The PDK used here is ASAP7 with modified .lib files: the timing, capacitance and power values were changed, while the .lef, .gds and wire RC files are unchanged. All results below are for the modified .lib, and differ from what the original PDK gives.

`config.mk`:
```
export PLATFORM = asap7
export DESIGN_NAME = onebc_seq
export DESIGN_NICKNAME = d
export VERILOG_FILES = /design/src/rtl/onebc_seq.sv
export SDC_FILE = /design/constraint.sdc
export NUM_CORES = 1
export LEC_CHECK = 0
export BUFFER_PORTS_ARGS = -buffer_cell BUFx2_ASAP7_75t_R
export CORE_ASPECT_RATIO = 0.6
export CORE_UTILIZATION = 49
export CORNER = TC
export CTS_CLUSTER_DIAMETER = 40
export DETAILED_ROUTE_END_ITERATION = 10
export GPL_ROUTABILITY_DRIVEN = 0
export GPL_TIMING_DRIVEN = 0
export PLACE_DENSITY = 0.82
export SETUP_SLACK_MARGIN = 10.0
export SKIP_CTS_REPAIR_TIMING = 1
export SLEW_MARGIN = 20
export SYNTH_ARGS = -nofsm -noshare
export SYNTH_HDL_FRONTEND = slang
export SYNTH_SLANG_ARGS = --single-unit
export TC_NLDM_LIB_FILES = /design/modified/asap7sc7p5t_AO_RVT_TT_nldm_211120.lib /design/modified/asap7sc7p5t_INVBUF_RVT_TT_nldm_220122.lib /design/modified/asap7sc7p5t_OA_RVT_TT_nldm_211120.lib /design/modified/asap7sc7p5t_SIMPLE_RVT_TT_nldm_211120.lib /design/modified/asap7sc7p5t_SEQ_RVT_TT_nldm_220123.lib
```
`constraint.sdc`:
```
# times in ps, capacitances in fF
create_clock -name clk_i -period 252 [get_ports clk_i]
set_input_delay 12.6 -clock clk_i [delete_from_list [all_inputs] [get_ports clk_i]]
set_output_delay 12.6 -clock clk_i [all_outputs]
set_load 5 [all_outputs]
```
`src/rtl/onebc_seq.sv`:
```
// ROM-driven 1-bit sequencer: test one input bit, write one output bit, branch. The return stack exists only with ONEBC_SEQ_STACK_EN.
// Latency: one instruction per clock. imem_adr_o is combinational from ins_i, and outputs update on the edge that ends the instruction.
// Backpressure: en_i=0 freezes all state and re-presents pc_q, so the memory re-fetches the same instruction.
module onebc_seq #(
    parameter int N_IN  = 8,
    parameter int N_OUT = 8,
    parameter int AW    = 8,
    parameter int DEPTH = 4,
    localparam int ISW  = (N_IN  > 1) ? $clog2(N_IN)  : 1,
    localparam int OSW  = (N_OUT > 1) ? $clog2(N_OUT) : 1,
    localparam int SPW  = $clog2(DEPTH + 1),
    localparam int IW   = 3 + OSW + ISW + 2 * AW
) (
    input  logic             clk_i,
    input  logic             arst_ni,
    input  logic             en_i,
    input  logic [N_IN-1:0]  ins_i,
    output logic [N_OUT-1:0] outs_o,
    output logic [AW-1:0]    imem_adr_o,
    input  logic [IW-1:0]    imem_dat_i,
    output logic [SPW-1:0]   sp_o,
    output logic             ovf_o,
    output logic             unf_o
);

    typedef enum logic [1:0] {
        OP_BR   = 2'b00,
        OP_CALL = 2'b01,
        OP_RET  = 2'b10,
        OP_TOG  = 2'b11
    } op_e;

    localparam logic [ISW:0] NIN_L  = (ISW + 1)'(N_IN);
    localparam logic [OSW:0] NOUT_L = (OSW + 1)'(N_OUT);

    op_e            op;
    logic           dato;
    logic [OSW-1:0] osel;
    logic [ISW-1:0] isel;
    logic [AW-1:0]  tadr;
    logic [AW-1:0]  fadr;

    assign op   = op_e'(imem_dat_i[IW-1 -: 2]);
    assign dato = imem_dat_i[IW-3];
    assign osel = imem_dat_i[2*AW+ISW +: OSW];
    assign isel = imem_dat_i[2*AW +: ISW];
    assign tadr = imem_dat_i[AW +: AW];
    assign fadr = imem_dat_i[0 +: AW];

    // Out-of-range selects read as 0 / write nothing when N_IN or N_OUT is not a power of two.
    logic dati;
    always_comb begin
        dati = 1'b0;
        if ({1'b0, isel} < NIN_L) begin
            dati = ins_i[isel];
        end
    end

    logic [N_OUT-1:0] outs_q;
    logic [N_OUT-1:0] outs_d;
    always_comb begin
        outs_d = outs_q;
        if ({1'b0, osel} < NOUT_L) begin
            outs_d[osel] = (op == OP_TOG) ? ~outs_q[osel] : dato;
        end
    end

    logic [AW-1:0] next_adr;
    logic [AW-1:0] pc_q;

`ifdef ONEBC_SEQ_STACK_EN
    localparam int PW = (DEPTH > 1) ? $clog2(DEPTH) : 1;

    logic [AW-1:0]  stk_q [DEPTH];
    logic [SPW-1:0] sp_q;
    logic [SPW-1:0] sp_d;
    logic [SPW-1:0] sp_m1;
    logic           ovf_q;
    logic           ovf_d;
    logic           unf_q;
    logic           unf_d;
    logic           push;
    logic           full;
    logic           empty;

    assign sp_m1 = sp_q - SPW'(1);
    assign full  = (sp_q == SPW'(DEPTH));
    assign empty = (sp_q == '0);

    always_comb begin
        next_adr = dati ? tadr : fadr;
        sp_d     = sp_q;
        ovf_d    = ovf_q;
        unf_d    = unf_q;
        push     = 1'b0;
        case (op)
            OP_CALL: begin
                // A full stack drops the return address but still takes the jump.
                next_adr = tadr;
                if (full) begin
                    ovf_d = 1'b1;
                end else begin
                    push = 1'b1;
                    sp_d = sp_q + SPW'(1);
                end
            end
            OP_RET: begin
                if (empty) begin
                    next_adr = fadr;
                    unf_d    = 1'b1;
                end else begin
                    next_adr = stk_q[sp_m1[PW-1:0]];
                    sp_d     = sp_m1;
                end
            end
            default: begin
            end
        endcase
    end

    always_ff @(posedge clk_i or negedge arst_ni) begin
        if (!arst_ni) begin
            sp_q  <= '0;
            ovf_q <= 1'b0;
            unf_q <= 1'b0;
        end else if (en_i) begin
            sp_q  <= sp_d;
            ovf_q <= ovf_d;
            unf_q <= unf_d;
        end
    end

    // Entries above sp are dead, so the storage itself needs no reset.
    always_ff @(posedge clk_i) begin
        if (en_i && push) begin
            stk_q[sp_q[PW-1:0]] <= fadr;
        end
    end

    assign sp_o  = sp_q;
    assign ovf_o = ovf_q;
    assign unf_o = unf_q;
`else
    // Without the stack, CALL and RET branch exactly like BRANCH.
    always_comb begin
        next_adr = dati ? tadr : fadr;
    end

    assign sp_o  = '0;
    assign ovf_o = 1'b0;
    assign unf_o = 1'b0;
`endif

    assign imem_adr_o = !arst_ni ? '0 : (!en_i ? pc_q : next_adr);

    always_ff @(posedge clk_i or negedge arst_ni) begin
        if (!arst_ni) begin
            pc_q   <= '0;
            outs_q <= '0;
        end else begin
            pc_q <= imem_adr_o;
            if (en_i) begin
                outs_q <= outs_d;
            end
        end
    end

    assign outs_o = outs_q;

endmodule

```
`asap7_excerpts/config.mk`:
```
# From asap7/config.mk (excerpt)
# A value set with ?= is a default, which the design's own settings replace.
export DONT_USE_CELLS          = *x1p*_ASAP7* *xp*_ASAP7*
export DONT_USE_CELLS          += SDF* ICG*
export MIN_ROUTING_LAYER       ?= M2
export MIN_CLK_ROUTING_LAYER   ?= M4
export MAX_ROUTING_LAYER       ?= M7
```
`asap7_excerpts/tech.lef`:
```
# From asap7/lef/asap7_tech_1x_201209.lef (excerpt)
LAYER M2
  TYPE ROUTING ;
  DIRECTION HORIZONTAL ;
  WIDTH 0.018 ;
  PITCH 0.045 0.036 ;
END M2
LAYER M3
  TYPE ROUTING ;
  DIRECTION VERTICAL ;
  PITCH 0.036 ;
  WIDTH 0.018 ;
END M3
LAYER M4
  TYPE ROUTING ;
  DIRECTION HORIZONTAL ;
  PITCH 0.048 ;
  WIDTH 0.024 ;
END M4
LAYER M5
  TYPE ROUTING ;
  DIRECTION VERTICAL ;
  PITCH 0.048 ;
  WIDTH 0.024 ;
END M5
LAYER M6
  TYPE ROUTING ;
  DIRECTION HORIZONTAL ;
  PITCH 0.064 ;
  WIDTH 0.032 ;
END M6
LAYER M7
  TYPE ROUTING ;
  DIRECTION VERTICAL ;
  PITCH 0.064 ;
  WIDTH 0.032 ;
  TYPE ROUTING ;
  DIRECTION VERTICAL ;
END M7
# From asap7/lef/asap7sc7p5t_28_R_1x_220121a.lef (excerpt)
SITE asap7sc7p5t
  CLASS CORE ;
  SIZE 0.054 BY 0.270 ;
END asap7sc7p5t
```
`asap7_excerpts/setRC.tcl`:
```
# From asap7/setRC.tcl (excerpt)
# Resistance in kohm and capacitance in fF, per um of wire. Final timing uses extracted values instead.
set_layer_rc -layer M2 -resistance 4.62311E-02 -capacitance 1.84542E-01
set_layer_rc -layer M3 -resistance 3.63251E-02 -capacitance 1.53955E-01
set_layer_rc -layer M4 -resistance 2.03083E-02 -capacitance 1.89434E-01
set_layer_rc -layer M5 -resistance 1.93005E-02 -capacitance 1.71593E-01
set_layer_rc -layer M6 -resistance 1.18619E-02 -capacitance 1.76146E-01
set_layer_rc -layer M7 -resistance 1.25311E-02 -capacitance 1.47030E-01
set_wire_rc -signal -resistance 3.23151E-02 -capacitance 1.73323E-01
set_wire_rc -clock -resistance 5.13971E-02 -capacitance 1.44549E-01
```
`asap7_excerpts/modified/cells.lib`:
```
/* Modified .lib (not the original ASAP7 values) */
/* An excerpt, not the whole library; the values are the modified ones that the flow read. It holds,
   for a selection of cell families, the type with the most instances after synthesis of the first
   run. It also covers part of the worst setup path after synthesis of the first run. Some of that
   path's arcs have their delay table, with only the index points near the path's slews and loads.
   Where several tables fit an arc's edges, the slowest sets its delay; tables that set no delay on
   this path are left out. Further tables are examples, with their first few index points only. All
   files have the units and conditions of the first. Everything else is left out. */
/* /design/modified/asap7sc7p5t_AO_RVT_TT_nldm_211120.lib (modified) */
library (asap7sc7p5t_AO_RVT_TT_nldm_211120) {
  delay_model : table_lookup;
  capacitive_load_unit (1,ff);
  leakage_power_unit : "1pW";
  time_unit : "1ps";
  voltage_unit : "1V";
  nom_voltage : 0.7;
  lu_table_template (delay_template_7x7_x1) {
    variable_1 : input_net_transition;
    variable_2 : total_output_net_capacitance;
  }
  cell (AO21x1_ASAP7_75t_R) {
    area : 0.08748;
    leakage_power () {
      value : 155.306;
    }
    pin (Y) {
      direction : output;
      function : "(A1 * A2) + (B)";
      max_capacitance : 46.08;
      timing () {
        related_pin : "A2";
        timing_sense : positive_unate;
        timing_type : combinational;
        cell_fall (delay_template_7x7_x1) {
          index_1 ("5, 10, 20");
          index_2 ("0.72, 1.44, 2.88");
          values ( \
            "22.1122, 25.6415, 31.7606", \
            "23.7755, 27.309, 33.3064", \
            "27.3062, 30.83, 36.9344" \
          );
        }
      }
    }
    pin (A1) {
      direction : input;
      capacitance : 0.45038;
      rise_capacitance : 0.45038;
      fall_capacitance : 0.443458;
    }
    pin (A2) {
      direction : input;
      capacitance : 0.461716;
      rise_capacitance : 0.461716;
      fall_capacitance : 0.461384;
    }
    pin (B) {
      direction : input;
      capacitance : 0.462297;
      rise_capacitance : 0.457253;
      fall_capacitance : 0.462297;
    }
  }
}
/* /design/modified/asap7sc7p5t_INVBUF_RVT_TT_nldm_220122.lib (modified) */
library (asap7sc7p5t_INVBUF_RVT_TT_nldm_211120) {
  lu_table_template (delay_template_7x7_x1) {
    variable_1 : input_net_transition;
    variable_2 : total_output_net_capacitance;
  }
  power_lut_template (power_template_7x7_x1) {
    variable_1 : input_transition_time;
    variable_2 : total_output_net_capacitance;
  }
  cell (BUFx2_ASAP7_75t_R) {
    area : 0.0729;
    leakage_power () {
      value : 135.062;
    }
    pin (Y) {
      direction : output;
      function : "A";
      max_capacitance : 92.16;
      timing () {
        related_pin : "A";
        timing_sense : positive_unate;
        timing_type : combinational;
        cell_fall (delay_template_7x7_x1) {
          index_1 ("5, 10, 20");
          index_2 ("2.88, 5.76");
          values ( \
            "20.4418, 25.4415", \
            "22.0635, 27.0637", \
            "25.4781, 30.4147" \
          );
        }
      }
    }
    pin (A) {
      direction : input;
      capacitance : 0.539622;
      rise_capacitance : 0.539622;
      fall_capacitance : 0.539572;
    }
  }
  cell (INVx1_ASAP7_75t_R) {
    area : 0.04374;
    leakage_power () {
      value : 36.8343;
    }
    pin (Y) {
      direction : output;
      function : "!A";
      max_capacitance : 46.08;
      timing () {
        related_pin : "A";
        timing_sense : negative_unate;
        timing_type : combinational;
        cell_fall (delay_template_7x7_x1) {
          index_1 ("10, 20, 40, 80");
          index_2 ("2.88, 5.76");
          values ( \
            "12.6113, 20.5268", \
            "15.6414, 23.5424", \
            "20.8957, 29.7916", \
            "28.2171, 40.0711" \
          );
        }
      }
      internal_power () {
        related_pin : "A";
        rise_power (power_template_7x7_x1) {
          index_1 ("5, 10, 20");
          index_2 ("0.72, 1.44");
          values ( \
            "0.138597, 0.142223", \
            "0.13251, 0.135931", \
            "0.130376, 0.132539" \
          );
        }
      }
    }
    pin (A) {
      direction : input;
      capacitance : 0.489743;
      rise_capacitance : 0.489743;
      fall_capacitance : 0.489521;
    }
  }
}
/* /design/modified/asap7sc7p5t_OA_RVT_TT_nldm_211120.lib (modified) */
library (asap7sc7p5t_OA_RVT_TT_nldm_211120) {
  lu_table_template (delay_template_7x7_x1) {
    variable_1 : input_net_transition;
    variable_2 : total_output_net_capacitance;
  }
  power_lut_template (power_template_7x7_x1) {
    variable_1 : input_transition_time;
    variable_2 : total_output_net_capacitance;
  }
  cell (OA211x2_ASAP7_75t_R) {
    area : 0.11664;
    leakage_power () {
      value : 177.46;
    }
    pin (Y) {
      direction : output;
      function : "(A1 * B * C) + (A2 * B * C)";
      max_capacitance : 92.16;
      timing () {
        related_pin : "A1";
        timing_sense : positive_unate;
        timing_type : combinational;
        cell_fall (delay_template_7x7_x1) {
          index_1 ("5, 10, 20, 40, 80");
          index_2 ("1.44, 2.88, 5.76");
          values ( \
            "22.5026, 25.3153, 29.8414", \
            "23.3616, 26.1533, 30.6654", \
            "25.0249, 27.8313, 32.3597", \
            "28.5519, 31.3219, 35.8138", \
            "34.3615, 37.2896, 41.9242" \
          );
        }
      }
      internal_power () {
        related_pin : "C";
        when : "(!A1 * A2 * B)";
        rise_power (power_template_7x7_x1) {
          index_1 ("5, 10, 20");
          index_2 ("1.44, 2.88");
          values ( \
            "0.124067, 0.128142", \
            "0.122767, 0.126934", \
            "0.121842, 0.125689" \
          );
        }
      }
    }
    pin (A1) {
      direction : input;
      capacitance : 0.483211;
      rise_capacitance : 0.478292;
      fall_capacitance : 0.483211;
    }
    pin (A2) {
      direction : input;
      capacitance : 0.511739;
      rise_capacitance : 0.511484;
      fall_capacitance : 0.511739;
    }
    pin (B) {
      direction : input;
      capacitance : 0.389874;
      rise_capacitance : 0.389874;
      fall_capacitance : 0.383674;
    }
    pin (C) {
      direction : input;
      capacitance : 0.400409;
      rise_capacitance : 0.400409;
      fall_capacitance : 0.391897;
    }
  }
  cell (OAI22x1_ASAP7_75t_R) {
    area : 0.1458;
    pin (Y) {
      direction : output;
      function : "(!A1 * !A2) + (!B1 * !B2)";
      max_capacitance : 46.08;
      timing () {
        related_pin : "A2";
        timing_sense : negative_unate;
        timing_type : combinational;
        when : "(!A1 * B1 * !B2)";
        cell_rise (delay_template_7x7_x1) {
          index_1 ("10, 20");
          index_2 ("0.72, 1.44");
          values ( \
            "8.28634, 10.4349", \
            "10.4256, 12.6639" \
          );
        }
      }
    }
    pin (A1) {
      direction : input;
      capacitance : 1.05957;
      rise_capacitance : 1.04368;
      fall_capacitance : 1.05957;
    }
    pin (A2) {
      direction : input;
      capacitance : 1.19612;
      rise_capacitance : 1.19612;
      fall_capacitance : 1.19423;
    }
    pin (B1) {
      direction : input;
      capacitance : 0.968961;
      rise_capacitance : 0.967298;
      fall_capacitance : 0.968961;
    }
    pin (B2) {
      direction : input;
      capacitance : 1.11057;
      rise_capacitance : 1.11057;
      fall_capacitance : 1.09524;
    }
  }
}
/* /design/modified/asap7sc7p5t_SIMPLE_RVT_TT_nldm_211120.lib (modified) */
library (asap7sc7p5t_SIMPLE_RVT_TT_nldm_211120) {
  lu_table_template (delay_template_7x7_x1) {
    variable_1 : input_net_transition;
    variable_2 : total_output_net_capacitance;
  }
  cell (AND2x2_ASAP7_75t_R) {
    area : 0.08748;
    leakage_power () {
      value : 179.743;
    }
    pin (Y) {
      direction : output;
      function : "(A * B)";
      max_capacitance : 92.16;
      timing () {
        related_pin : "A";
        timing_sense : positive_unate;
        timing_type : combinational;
        cell_rise (delay_template_7x7_x1) {
          index_1 ("5, 10, 20");
          index_2 ("1.44, 2.88");
          values ( \
            "16.2859, 19.289", \
            "17.3011, 20.2952", \
            "19.2359, 22.2248" \
          );
        }
      }
    }
    pin (A) {
      direction : input;
      capacitance : 0.372161;
      rise_capacitance : 0.372161;
      fall_capacitance : 0.361979;
    }
    pin (B) {
      direction : input;
      capacitance : 0.405268;
      rise_capacitance : 0.405039;
      fall_capacitance : 0.405268;
    }
  }
  cell (NAND2x1_ASAP7_75t_R) {
    area : 0.08748;
    leakage_power () {
      value : 110.395;
    }
    pin (Y) {
      direction : output;
      function : "(!A) + (!B)";
      max_capacitance : 46.08;
      timing () {
        related_pin : "A";
        timing_sense : negative_unate;
        timing_type : combinational;
        cell_rise (delay_template_7x7_x1) {
          index_1 ("5, 10");
          index_2 ("0.72, 1.44");
          values ( \
            "10.896, 14.0084", \
            "12.6971, 15.9117" \
          );
        }
      }
    }
    pin (A) {
      direction : input;
      capacitance : 1.04959;
      rise_capacitance : 1.04959;
      fall_capacitance : 1.01121;
    }
    pin (B) {
      direction : input;
      capacitance : 1.04975;
      rise_capacitance : 1.04817;
      fall_capacitance : 1.04975;
    }
  }
  cell (NOR2x1_ASAP7_75t_R) {
    area : 0.08748;
    leakage_power () {
      value : 68.1121;
    }
    pin (Y) {
      direction : output;
      function : "(!A * !B)";
      max_capacitance : 46.08;
      timing () {
        related_pin : "A";
        timing_sense : negative_unate;
        timing_type : combinational;
        cell_rise (delay_template_7x7_x1) {
          index_1 ("5, 10, 20");
          index_2 ("0.72, 1.44, 2.88");
          values ( \
            "12.5348, 16.324, 23.7889", \
            "14.5655, 18.3847, 25.8884", \
            "17.7898, 22.0395, 29.5834" \
          );
        }
      }
    }
    pin (A) {
      direction : input;
      capacitance : 0.941278;
      rise_capacitance : 0.905918;
      fall_capacitance : 0.941278;
    }
    pin (B) {
      direction : input;
      capacitance : 0.956149;
      rise_capacitance : 0.956149;
      fall_capacitance : 0.953827;
    }
  }
  cell (OR2x2_ASAP7_75t_R) {
    area : 0.08748;
    leakage_power () {
      value : 141.175;
    }
    pin (Y) {
      direction : output;
      function : "(A) + (B)";
      max_capacitance : 92.16;
      timing () {
        related_pin : "A";
        timing_sense : positive_unate;
        timing_type : combinational;
        cell_rise (delay_template_7x7_x1) {
          index_1 ("5, 10, 20");
          index_2 ("1.44, 2.88");
          values ( \
            "23.3626, 27.6226", \
            "25.5903, 29.8704", \
            "29.8422, 34.0671" \
          );
        }
      }
    }
    pin (A) {
      direction : input;
      capacitance : 0.456045;
      rise_capacitance : 0.445912;
      fall_capacitance : 0.456045;
    }
    pin (B) {
      direction : input;
      capacitance : 0.468688;
      rise_capacitance : 0.468688;
      fall_capacitance : 0.467603;
    }
  }
  cell (TIEHIx1_ASAP7_75t_R) {
    area : 0.04374;
    leakage_power () {
      value : 1.28018;
    }
    pin (H) {
      direction : output;
      function : "1";
    }
  }
}
/* /design/modified/asap7sc7p5t_SEQ_RVT_TT_nldm_220123.lib (modified) */
library (asap7sc7p5t_SEQ_RVT_TT_nldm_220123) {
  lu_table_template (delay_template_7x7) {
    variable_1 : input_net_transition;
    variable_2 : total_output_net_capacitance;
  }
  power_lut_template (passive_power_template_7x1) {
    variable_1 : input_transition_time;
  }
  cell (DFFASRHQNx1_ASAP7_75t_R) {
    area : 0.37908;
    leakage_power () {
      value : 441.489;
    }
    pin (QN) {
      direction : output;
      function : "IQN";
      max_capacitance : 46.08;
      timing () {
        related_pin : "CLK";
        timing_sense : non_unate;
        timing_type : rising_edge;
        cell_rise (delay_template_7x7) {
          index_1 ("5, 10, 20");
          index_2 ("1.44, 2.88");
          values ( \
            "66.0729, 76.0519", \
            "68.0889, 78.0746", \
            "72.0349, 82.0099" \
          );
        }
      }
    }
    pin (CLK) {
      direction : input;
      capacitance : 0.384206;
      rise_capacitance : 0.384206;
      fall_capacitance : 0.38271;
      internal_power () {
        when : "(!D * !RESETN * !SETN * !QN)";
        rise_power (passive_power_template_7x1) {
          index_1 ("5, 10");
          values ( \
            "0.218951, 0.216569" \
          );
        }
      }
    }
    pin (D) {
      direction : input;
      capacitance : 0.466194;
      rise_capacitance : 0.466194;
      fall_capacitance : 0.463767;
    }
    pin (RESETN) {
      direction : input;
      capacitance : 0.614026;
      rise_capacitance : 0.614026;
      fall_capacitance : 0.611979;
    }
    pin (SETN) {
      direction : input;
      capacitance : 0.895944;
      rise_capacitance : 0.894109;
      fall_capacitance : 0.895944;
    }
    ff (IQN,IQNN) {
      clear : "!SETN";
      clocked_on : "CLK";
      next_state : "!D";
      preset : "!RESETN";
    }
  }
}
```
Results with the modified .lib:
## Word level (Yosys, flattened, before mapping)

Cells that the tools add are included.

| word-level totals | value |
|---|---|
| output and inout port bits | 21 |
| bits in registers | 16 |
| latch bits | 0 |
| memories | 0 |
| bits in writable memories | 0 |
| bits in read-only memories | 0 |
| bits of input ports | 36 |
| word-level logic and storage cells | 19 |

| cells by class | value |
|---|---|
| reduce and logical (&&, ||, !) cells | 1 |
| bitwise logic cells | 1 |
| magnitude comparators | 3 |
| $mul | 0 |
| shift-type cells | 0 |
| eq/ne operators | 1 |
| $add $sub $neg | 0 |
| muxes and demuxes | 11 |
| div/mod/pow operators | 0 |

Operators by type and width:

| cell | number |
|---|---|
| 8-bit two-way mux | 3 |
| 8-bit bitwise mux | 1 |
| 3-bit by 4-bit less-than comparator with 1-bit output, second input constant | 2 |
| 1-bit binary-select mux with 3-bit select | 2 |
| 1-bit two-way mux | 4 |
| 1-bit demux with 3-bit select | 1 |
| 3-bit by 1-bit greater-or-equal comparator with 1-bit output, second input constant | 1 |
| 2-bit equality test, second input constant | 1 |
| 1-bit logical AND | 1 |
| 1-bit inverter | 1 |

## Logic depth before layout (Yosys ltp)

Gate-level depths: netlist of the first run.

| depth | value |
|---|---|
| depth after elaboration | 5 |
| gate-level depth with buffers | 7 |
| gate-level depth less buffers | 5 |

## Worst setup path before layout of the first run

Ideal clock, no wire load.

| timing | value |
|---|---|
| path kind | flip-flop to flip-flop |
| start | register outs_q[1] (netlist: outs_o[1]) |
| end | register outs_q[7] (netlist: outs_o[7]) |
| period minus slack after synthesis | 226.2 ps |
| arrival | 195.2 ps |
| path buffers | 1 |
| setup time | 31.1 ps |
| stages on the path, launching flop included | 7 |
| setup slack | 25.8 ps |
| cells stage by stage | DFFASRHQNx1 INVx1 OA211x2 OA211x2 AO21x1 BUFx2 OAI22x1 |

| between the ends | value |
|---|---|
| cells in the longest elaborated chain, start to end | 5 |

RTL lines:

| element | line | source |
|---|---|---|
| start, declared | 59 | `logic [N_OUT-1:0] outs_q;` |
| start signal, assigned | 163 | `outs_q <= outs_d;` |
| 1-bit binary-select mux with 3-bit select | 64 | `outs_d[osel] = (op == OP_TOG) ? ~outs_q[osel] : dato;` |
| 1-bit two-way mux (implied by the code) | 64 |  |
| 1-bit inverter | 64 |  |
| 1-bit two-way mux | 64 |  |
| 8-bit bitwise mux | 64 |  |

Every way passes these cells. The select of a mux whose other input is x is not followed.
A chain may end at the register's enable or synchronous reset.

## Final worst setup path of the first run

| timing | value |
|---|---|
| start | input port imem_dat_i[17] |
| end | output port imem_adr_o[2] |

| between the ends | value |
|---|---|
| cells in the longest elaborated chain, start to end | 5 |

RTL lines:

| element | line | source |
|---|---|---|
| start, declared | 20 | `input logic [IW-1:0] imem_dat_i,` |
| 1-bit binary-select mux with 3-bit select | 55 | `dati = ins_i[isel];` |
| 1-bit two-way mux (implied by the code) | 55 |  |
| 8-bit two-way mux | 146 | `next_adr = dati ? tadr : fadr;` |
| 8-bit two-way mux (2 in series) | 154 | `assign imem_adr_o = !arst_ni ? '0 : (!en_i ? pc_q : next_adr);` |
| end, declared | 19 | `output logic [AW-1:0] imem_adr_o,` |

Every way passes these cells. The select of a mux whose other input is x is not followed.

## Cells and area after synthesis of the first run, for the excerpt's cell types

Instances and area:

| cell | number | area (µm²) |
|---|---|---|
| INVx1 | 28 | 1.225 |
| DFFASRHQNx1 | 16 | 6.065 |
| OA211x2 | 15 | 1.750 |
| BUFx2 | 13 | 0.948 |
| OR2x2 | 9 | 0.787 |
| NAND2x1 | 8 | 0.700 |
| AND2x2 | 7 | 0.612 |
| OAI22x1 | 4 | 0.583 |
| AO21x1 | 4 | 0.350 |
| NOR2x1 | 3 | 0.262 |
| TIEHIx1 | 1 | 0.044 |
| other types (10) | 32 | 3.514 |
| all cells | 140 | 16.840 |

## Worst setup path after synthesis of the first run, arc by arc

Ideal clock, no wire load.

| start of the path | value |
|---|---|
| path kind | flip-flop to flip-flop |
| launch clock arrival | 0.0 ps |

Arcs:

| cell | timing arc | transitions | input transition (ps) | fanout | load (fF) | arc delay (ps) |
|---|---|---|---|---|---|---|
| DFFASRHQNx1 | CLK to QN | rise to rise | 0.0 | 2 | 1.60 | 65.2 |
| INVx1 | A to Y | rise to fall | 32.5 | 2 | 5.48 | 26.6 |
| OA211x2 | A1 to Y | fall to fall | 35.4 | 1 | 0.48 | 25.9 |
| OA211x2 | A1 to Y | fall to fall | 8.7 | 1 | 0.46 | 21.2 |
| AO21x1 | A2 to Y | fall to fall | 8.7 | 1 | 0.54 | 22.5 |
| BUFx2 | A to Y | fall to fall | 10.2 | 4 | 4.28 | 24.6 |
| OAI22x1 | A2 to Y | fall to rise | 17.9 | 1 | 0.47 | 9.2 |

| at the end point | value |
|---|---|
| arrival | 195.2 ps |
| data required time | 220.9 ps |
| setup slack | 25.8 ps |

Results with the modified .lib:
==> results.ini, run 1 <==
[synth]
avgSynthCellArea_um2=0.1203
synth_area_um2=16.84
synthCells=140
synth_warnings=1
seq_area_frac_synth_pct=36.02
ys_seq_elements=16
synth_cell_type_count=21

[route]
wl_um=412
drc_errors=0
wire_per_inst_um=1.661
vias=1487
viasPerCell=5.996
dr.pass1.iters=3
drtAntennaViolNets=0
dr.first_iter.drc_count=28

[floorplanning]
core_um2=32.43
rows=16
ioPinCount=57
die_area_um2=62.58
die_x_um=9.568
dieHeight_um=6.541
start_util_pct=51.93

[final_layout]
postLayoutCoreUtil_pct=70.59
syn2layout_area_growth_pct=35.93
antenna_cells=0
stdcell_count=248
nets=254
multi_input_area_um2=8.573
seq_area_um2=6.065
fillers=182
final_common_cell=BUFx2
final_cell_mix=69 x BUFx2, 28 x INVx1, 16 x DFFASRHQNx1, 16 x TIEHIx1, 15 x OA211x2
final_layout_size_suffix_gt1_share_pct=51.85

[sta]
timing.fmax_ghz=4.246
tns_ps=0
setup-violations-final=0
min_period_ps=235.5
final_hold_viol_count=0
rsz0062_at_grt=no
worstMarginPinSlew_ps=58.08
slew_headroom_pct=81.85
drv_slew=0
post-route-period-util_pct=93.47
final.setup.worst_slack_ps=16.47
fin_worst_skew_ps=3.290

[setup_path]
worstSetupPathType=primary input to primary output
path_max_fanout=9
required_ps=239
crit_path_start_kind=primary input
crit_path_end_kind=primary output
crit_arrival_ps=223

[global_routing]
grt_pass1_vias=1458
grt_first_pass_wirelength_um=624
grtUsageTotal_pct=7.889
globalRouteOverflowTotal=0
grt_max_degree=25

[worst_hold_path]
worstHoldPathType=primary input to flip-flop

[pwr]
p_leak_nw=17.80
irDropWorstVdd_mv=1.872
p_per_area_mw_per_mm2=8160

[run]
drv_cap=0

[place]
dp_hpwl_um=332.8
pre_cts_ws_ps=-20.42
dp_cells=242
portBuffers=51

[clock_tree]
numCtsBuffers=3
cts_sinks=16
cts.path.max_buffers=2
h-tree-depth=1
clock-root-buffer=BUFx2
tritoncts=done
cts.clk_slew.worst_paths_ps=25
clock_latency_ps=41

[status]
status=complete, no violations

==> logic make-up (layout without fill, tap and decap cells) <==
| family | Yosys count | in the layout | share of synthesized area [%] |
|---|---|---|---|
| buf+inv | 41 | 98 | 12.90 |
| simple gates | 42 | 42 | 22.51 |
| compound gates | 39 | 39 | 28.05 |
| flops | 16 | 16 | 36.02 |
| other cells | 2 | 21 | 0.5195 |
==> power by group <==
group | switching, mW | internal [mW] | total [mW]
registers | 0.00684 | 0.0592 | 0.0660
logic | 0.0554 | 0.0357 | 0.0911
clock network | 0.0204 | 0.00928 | 0.0297
==> worst max-delay path, stage by stage <==
cell      delay [ps]
BUFx2             20
AND2x2            19
AOI21x1           14
AOI211x1          25
BUFx6f            27
OR4x1             48
OA211x2           29
BUFx2             26
==> layer usage <==
layer	part of all wire, %	track usage, %	wire length [um]	vias to the layer above
M1	-	-	-	599
M2	34	16.77	141	723
M3	42	13.99	171	130
M4	15	4.435	63	35
M5	8.5	3.934	35	0
M6	0	0	0	0
M7	0	0	0	-
==> Yosys cell counts, drive strengths merged <==
cell       number  area share [%]
INV            28             7.3
BUF            13             5.6
AO32            3             2.1
NAND2           8             4.2
NOR2            3             1.6
AO211           1             1.4
OA31            1             1.3
AO22            1            0.78
TIELO           1            0.26
AND2            7             3.6
AOI21           1            0.69
DFFASRHQN      16              36
OR2             9             4.7
OA211          15              10
TIEHI           1            0.26
OAI22           4             3.5
AND3            7             3.6
OA21            8             4.8
AO21            4             2.1
AOI211          1             1.0
OR4             8             4.8
==> through the flow <==
stage	total power [mW]	instance area [um2]	hold WS, ps
2_1_floorplan	0.1300	17.67	-12.16
3_3_place_gp	0.1549	22.32	19.19
3_5_place_dp	0.1563	22.32	19.53
4_1_cts	0.1852	22.54	-29.59
5_1_grt	0.1943	22.89	3.915
6_report	0.1868	22.89	3.827
==> flip-flops by register name, summed over array words and instances (netlist names) <==
register	cells
outs_o	8
pc_q	8
==> cell type report <==
type	instances	share of cell area (%)
Buffer	12	3.822
Clock buffer	3	0.9554
Inverter	28	5.350
Multi-Input combinational cell	81	37.45
Sequential cell	16	26.50
Tap cell	32	4.076
Tie cell	21	4.013
Timing Repair Buffer	55	17.83
==> worst paths after layout <==
check / start / to / slack [ps] / depth (start not counted)
hold / removal: imem_dat_i[21] / outs_o[1] / 4 / 3
max in group asynchronous: arst_ni / pc_q[1] / 216 / 3
setup / recovery: imem_dat_i[17] / imem_adr_o[2] / 16 / 8
hold reg to reg: outs_o[1] / outs_o[1] / 61 / 1
min in group asynchronous: arst_ni / outs_o[0] / 11 / 3
setup reg to reg: outs_o[7] / outs_o[5] / 26 / 6
No activity file was read; power rests on OpenSTA's default activity.
==> run 2, diff against run 1 <==
--- a/config.mk
+++ b/config.mk
@@ -9,6 +9,7 @@
 export CORE_ASPECT_RATIO = 0.6
 export CORE_UTILIZATION = 49
 export CORNER = TC
+export CTS_BUF_LIST = BUFx4_ASAP7_75t_R BUFx8_ASAP7_75t_R BUFx16f_ASAP7_75t_R
 export CTS_CLUSTER_DIAMETER = 40
 export DETAILED_ROUTE_END_ITERATION = 10
 export GPL_ROUTABILITY_DRIVEN = 0
Results with the modified .lib:
==> run 2 against run 1 <==
Hold slack got worse by 3.9 ps; clock skew decreased by 1.2 ps; final area increased by 0.38%; the flow now finishes with violations (hold timing); count of clock-buffer cells in the layout unchanged; critical path type unchanged; largest cell class unchanged.
==> results.ini, run 2 (synthesis gave the netlist of run 1 again) <==
[status]
status=complete, but fails checks
violations=hold timing

[sta]
fin_worst_skew_ps=2.131  ; -1.159 ps
setup-violations-final=0  ; unchanged
fin_hold_ws_ps=-0.1073  ; -3.935 ps
min_period_ps=233.3  ; -2.245 ps
slew_headroom_pct=81.66  ; -0.19 points
final_hold_viol_count=1  ; +1
post-route-period-util_pct=92.57  ; -0.89 points
rsz0062_at_grt=no
final.setup.worst_slack_ps=18.71  ; +2.245 ps
timing.fmax_ghz=4.287  ; +0.96%
drv_slew=0  ; unchanged
tns_ps=0  ; unchanged
worstMarginPinSlew_ps=58.68  ; +0.6004 ps

[worst_hold_path]
holdCritStartpoint=imem_dat_i[21]
hold_path_depth=3  ; unchanged
whs_endpoint=outs_o[1]
worstHoldPathType=primary input to flip-flop

[global_routing]
grt_pass1_vias=1471  ; +0.89%
globalRouteOverflowTotal=0  ; unchanged
grtUsageTotal_pct=8.091  ; +0.20 points
grt_first_pass_wirelength_um=631  ; +1.1%
grt_max_degree=25  ; unchanged

[route]
m2_length_um=136  ; -3.5%
drtAntennaViolNets=0  ; unchanged
viasPerCell=6.065  ; +1.1%
vias=1504  ; +1.1%
drc_errors=0  ; unchanged
m3_wirelength_um=180  ; +5.3%
wl_m4_um=61  ; -3.2%
wire_per_inst_um=1.669  ; +0.49%
dr.pass1.iters=3  ; unchanged
dr.first_iter.drc_count=15  ; -46%
wl_um=414  ; +0.49%

[final_layout]
final_layout_size_suffix_gt1_share_pct=51.85  ; unchanged
nets=254  ; unchanged
antenna_cells=0  ; unchanged
postLayoutCoreUtil_pct=70.86  ; +0.27 points
final_common_cell=BUFx2
syn2layout_area_growth_pct=36.45
stdcell_count=248  ; unchanged
design_area_um2=22.98  ; +0.38%
final_cell_mix=66 x BUFx2, 28 x INVx1, 16 x DFFASRHQNx1, 16 x TIEHIx1, 15 x OA211x2

[place]
placed_cell_area_um2=22.32  ; unchanged
dp_hpwl_um=332.8  ; unchanged
dp_cells=242  ; unchanged
pre_cts_ws_ps=-20.42  ; unchanged
portBuffers=51  ; unchanged

[pwr]
combPwrFrac_pct=46.8  ; -2.0 points
total_power_mw=0.1944  ; +4.1%
clockPowerShare_pct=19.1  ; +3.2 points
p_per_area_mw_per_mm2=8462  ; +3.7%
p_leak_nw=17.95  ; +0.85%
switching_power_mw=0.08315  ; +0.61%
irDropWorstVdd_mv=1.907  ; +1.9%
switching_share_pct=42.77  ; -1.5 points
power_frac_seq_pct=34.1  ; -1.2 points
intPower_mw=0.1113  ; +6.9%

[floorplanning]
die_x_um=9.568  ; unchanged
rows=16  ; unchanged
core_um2=32.43  ; unchanged
dieHeight_um=6.541  ; unchanged
ioPinCount=57  ; unchanged
start_util_pct=51.93  ; unchanged
die_area_um2=62.58  ; unchanged

[clock_tree]
clock-root-buffer=BUFx4
numCtsBuffers=3  ; unchanged
cts_sinks=16  ; unchanged
cts.clk_slew.worst_paths_ps=17  ; -7 ps
h-tree-depth=1  ; unchanged
tritoncts=done
cts.path.max_buffers=2  ; unchanged
clock_latency_ps=47  ; +6 ps

[setup_path]
crit_path_end_kind=primary output
worstSetupPathType=primary input to primary output
cp_cell_sequence=BUFx2 > AND2x2 > AOI21x1 > AOI211x1 > BUFx6f > OR4x1 > OA211x2 > BUFx2
crit_top_cell=BUFx2
path_max_fanout=9  ; unchanged
cpMaxStageDelayCell=OR4x1
crit_path_start_kind=primary input
slowest_delay_ps=48  ; about the same
ff2ff_path_depth=6  ; unchanged
rrSetupSlack_ps=27  ; about the same
worstReg2RegStart=outs_o[7]
r2r_end=outs_o[5]
required_ps=239  ; about the same
crit_arrival_ps=221  ; -2 ps

[run]
drv_cap=0  ; unchanged

run 2: changes by cell type in the layout (fill, tap and decap cells not counted):
| cell | previous run | this run |
|---|---|---|
| BUFx2 | 69 | 66 |
| BUFx4 | 0 | 3 |
run 2: power by group through the flow:
stage / combinational, mW / sequential (mW) / clock (mW)
after floorplan: 0.0636 / 0.0664 / 0
after global placement: 0.0878 / 0.0671 / 0
after detailed placement: 0.0889 / 0.0674 / 0
after CTS: 0.0893 / 0.0663 / 0.0372
after global routing: 0.0952 / 0.0667 / 0.0402
final: 0.0911 / 0.0663 / 0.0371
run 2: routing by layer:
layer	track usage, %	vias up	part of all wire, %
M7	0	-	0
M5	4.363	0	8.5
M1	-	599	-
M6	0	0	0
M4	4.637	41	15
M3	14.10	133	43
M2	17.13	731	33
run 2: critical path, delay by kind of cell:
kind / cells / cell delay, ps
AO/OA/AOI/OAI: 3 / 67
buffers and inverters: 3 / 73
AND/OR/NAND/NOR: 2 / 67
run 2: worst max path at each step:
stage,start,to,slack (ps),cells after the start
final,imem_dat_i[17],imem_adr_o[2],19,8
after global routing,imem_dat_i[17],imem_adr_o[4],13,8
after CTS,imem_dat_i[17],imem_adr_o[0],-20,7
after detailed placement,imem_dat_i[17],imem_adr_o[0],-20,7
after global placement,imem_dat_i[17],imem_adr_o[7],-13,7
after floorplan,outs_o[1],outs_o[7],26,6
run 2: cell type report:
| class | instances | area [um2] |
|---|---|---|
| Tap cell | 32 | 0.9331 |
| Buffer | 12 | 0.8748 |
| Sequential cell | 16 | 6.065 |
| Tie cell | 21 | 0.9185 |
| Clock buffer | 3 | 0.3062 |
| Timing Repair Buffer | 55 | 4.082 |
| Fill cell | 183 | 9.448 |
| Multi-Input combinational cell | 81 | 8.573 |
| Inverter | 28 | 1.225 |
==> run 3, diff against run 2 <==
--- a/config.mk
+++ b/config.mk
@@ -7,14 +7,14 @@
 export LEC_CHECK = 0
 export BUFFER_PORTS_ARGS = -buffer_cell BUFx2_ASAP7_75t_R
 export CORE_ASPECT_RATIO = 0.6
-export CORE_UTILIZATION = 49
+export CORE_UTILIZATION = 40
 export CORNER = TC
 export CTS_BUF_LIST = BUFx4_ASAP7_75t_R BUFx8_ASAP7_75t_R BUFx16f_ASAP7_75t_R
 export CTS_CLUSTER_DIAMETER = 40
 export DETAILED_ROUTE_END_ITERATION = 10
 export GPL_ROUTABILITY_DRIVEN = 0
 export GPL_TIMING_DRIVEN = 0
-export PLACE_DENSITY = 0.82
+export PLACE_DENSITY = 0.69
 export SETUP_SLACK_MARGIN = 10.0
 export SKIP_CTS_REPAIR_TIMING = 1
 export SLEW_MARGIN = 20
Results with the modified .lib:
==> run 3 against run 2 <==
The flow now finishes without violations; global-route usage is 1.1 points lower; first-iteration DRC count is 6.7% higher; utilization is 13 points lower; largest cell class unchanged; worst setup slack worse by 2.0 ps; clock power is 30% higher; power is 5.9% higher; sequential cell count stayed put.
==> results.ini, run 3 (synthesis gave the netlist of run 1 again) <==
[final_layout]
syn2layout_area_growth_pct=39.31
final_common_cell=BUFx2
postLayoutCoreUtil_pct=58.04  ; -13 points
design_area_um2=23.46  ; +2.1%
nets=256  ; +0.79%
final_layout_size_suffix_gt1_share_pct=52.51  ; +0.66 points
antenna_cells=0  ; unchanged
final_cell_mix=65 x BUFx2, 28 x INVx1, 16 x DFFASRHQNx1, 16 x TIEHIx1, 15 x OA211x2

[floorplanning]
rows=18  ; +2
core_um2=40.42  ; +25%
start_util_pct=41.67  ; -10 points
die_area_um2=72.90  ; +16%
die_x_um=10.38  ; +8.4%
ioPinCount=57  ; unchanged
dieHeight_um=7.026  ; +7.4%

[setup_path]
required_ps=239  ; about the same
worstSetupPathType=primary input to primary output
crit_path_start_kind=primary input
rrSetupSlack_ps=31  ; +5 ps
crit_path_end_kind=primary output
crit_arrival_ps=223  ; +2 ps
path_max_fanout=8  ; -1

[sta]
fin_hold_ws_ps=7.123  ; +7.230 ps
drv_slew=0  ; unchanged
setup-violations-final=0  ; unchanged
final.setup.worst_slack_ps=16.66  ; -2.046 ps
final_hold_viol_count=0  ; -1
fin_worst_skew_ps=1.919  ; -0.2121 ps
slew_headroom_pct=80.51  ; -1.1 points
min_period_ps=235.3  ; +2.046 ps
rsz0062_at_grt=no
post-route-period-util_pct=93.39  ; +0.81 points
timing.fmax_ghz=4.249  ; -0.87%
worstMarginPinSlew_ps=62.35  ; +3.670 ps

[global_routing]
grt_first_pass_wirelength_um=658  ; +4.3%
grtUsageTotal_pct=7.005  ; -1.1 points
grt_pass1_vias=1508  ; +2.5%
grt_max_degree=25  ; unchanged
globalRouteOverflowTotal=0  ; unchanged

[clock_tree]
h-tree-depth=1  ; unchanged
clock-root-buffer=BUFx4
cts.clk_slew.worst_paths_ps=17  ; about the same
clock_latency_ps=47  ; about the same
tritoncts=done
cts.path.max_buffers=2  ; unchanged
numCtsBuffers=3  ; unchanged
cts_sinks=16  ; unchanged

[route]
wire_per_inst_um=1.655  ; -0.87%
vias=1534  ; +2.0%
m2_length_um=149  ; +9.6%
dr.pass1.iters=3  ; unchanged
drc_errors=0  ; unchanged
viasPerCell=6.016  ; -0.81%
dr.first_iter.drc_count=16  ; +1
wl_m4_um=56  ; -8.2%
m3_wirelength_um=183  ; +1.7%
wl_um=422  ; +1.9%
drtAntennaViolNets=0  ; unchanged

[place]
portBuffers=51  ; unchanged
dp_hpwl_um=332.3  ; -0.15%
pre_cts_ws_ps=-14.37  ; +6.048 ps
placed_cell_area_um2=22.44  ; +0.52%

[status]
status=complete, no violations

[pwr]
p_leak_nw=18.46  ; +2.8%
irDropWorstVdd_mv=2.486  ; +30%
p_per_area_mw_per_mm2=8781  ; +3.8%

[worst_hold_path]
worstHoldPathType=primary input to async pin

[run]
drv_cap=0  ; unchanged

==> run 3: changes by cell type in the layout (fill, tap and decap cells not counted), sizes merged <==
| cell | previous run | this run |
|---|---|---|
| BUF | 70 | 73 |
==> run 3: worst paths after layout <==
| kind | endpoint | depth (start not counted) | startpoint |
|---|---|---|---|
| setup reg to reg | outs_o[5] | 6 | outs_o[3] |
| setup / recovery | imem_adr_o[7] | 8 | imem_dat_i[17] |
| hold / removal | outs_o[3] | 3 | arst_ni |
| max in group asynchronous | pc_q[1] | 3 | arst_ni |
| hold reg to reg | outs_o[5] | 1 | outs_o[5] |
| min in group clk_i | pc_q[1] | 3 | imem_dat_i[9] |
==> run 3: worst max-delay path: stages <==
cell and delay, ps:
BUFx2 20, AND2x2 19, AOI21x1 13, AOI211x1 27
BUFx6f 28, OR4x1 46, OA211x2 29, BUFx2 26
==> run 3: power by group <==
group	switching, mW	internal, mW	leakage [nW]
registers	0.00672	0.0594	4.13
clock network	0.0221	0.0260	0.591
logic	0.0554	0.0363	13.7
==> run 3: layout make-up <==
type                    count  area, um2
tie cells                  21     0.9185
well taps                  36      1.050
fillers                   245      16.96
clock buffers               4     0.4811
repair buffers             57      4.272
flip-flops and latches     16      6.065
multi-input cells          81      8.573
inverters                  28      1.225
plain buffers              12     0.8748
==> run 3: layer usage <==
metal  track usage, %  up-vias  part of all wire (%)
M2              14.11      778                    35
M1                  -      604                     -
M3              12.89      108                    43
M4              4.114       44                    13
M7                  0        -                     0
M6                  0        0                     0
M5              3.633        0                   7.8
==> run 3: per-stage QoR <==
stage,cells,TNS (ps),power [mW]
after floorplan,159,0,0.1300
after global placement,246,-94.81,0.1553
after detailed placement,246,-111.9,0.1565
after CTS,250,-111.0,0.2045
after global routing,255,0,0.2145
final,255,0,0.2060
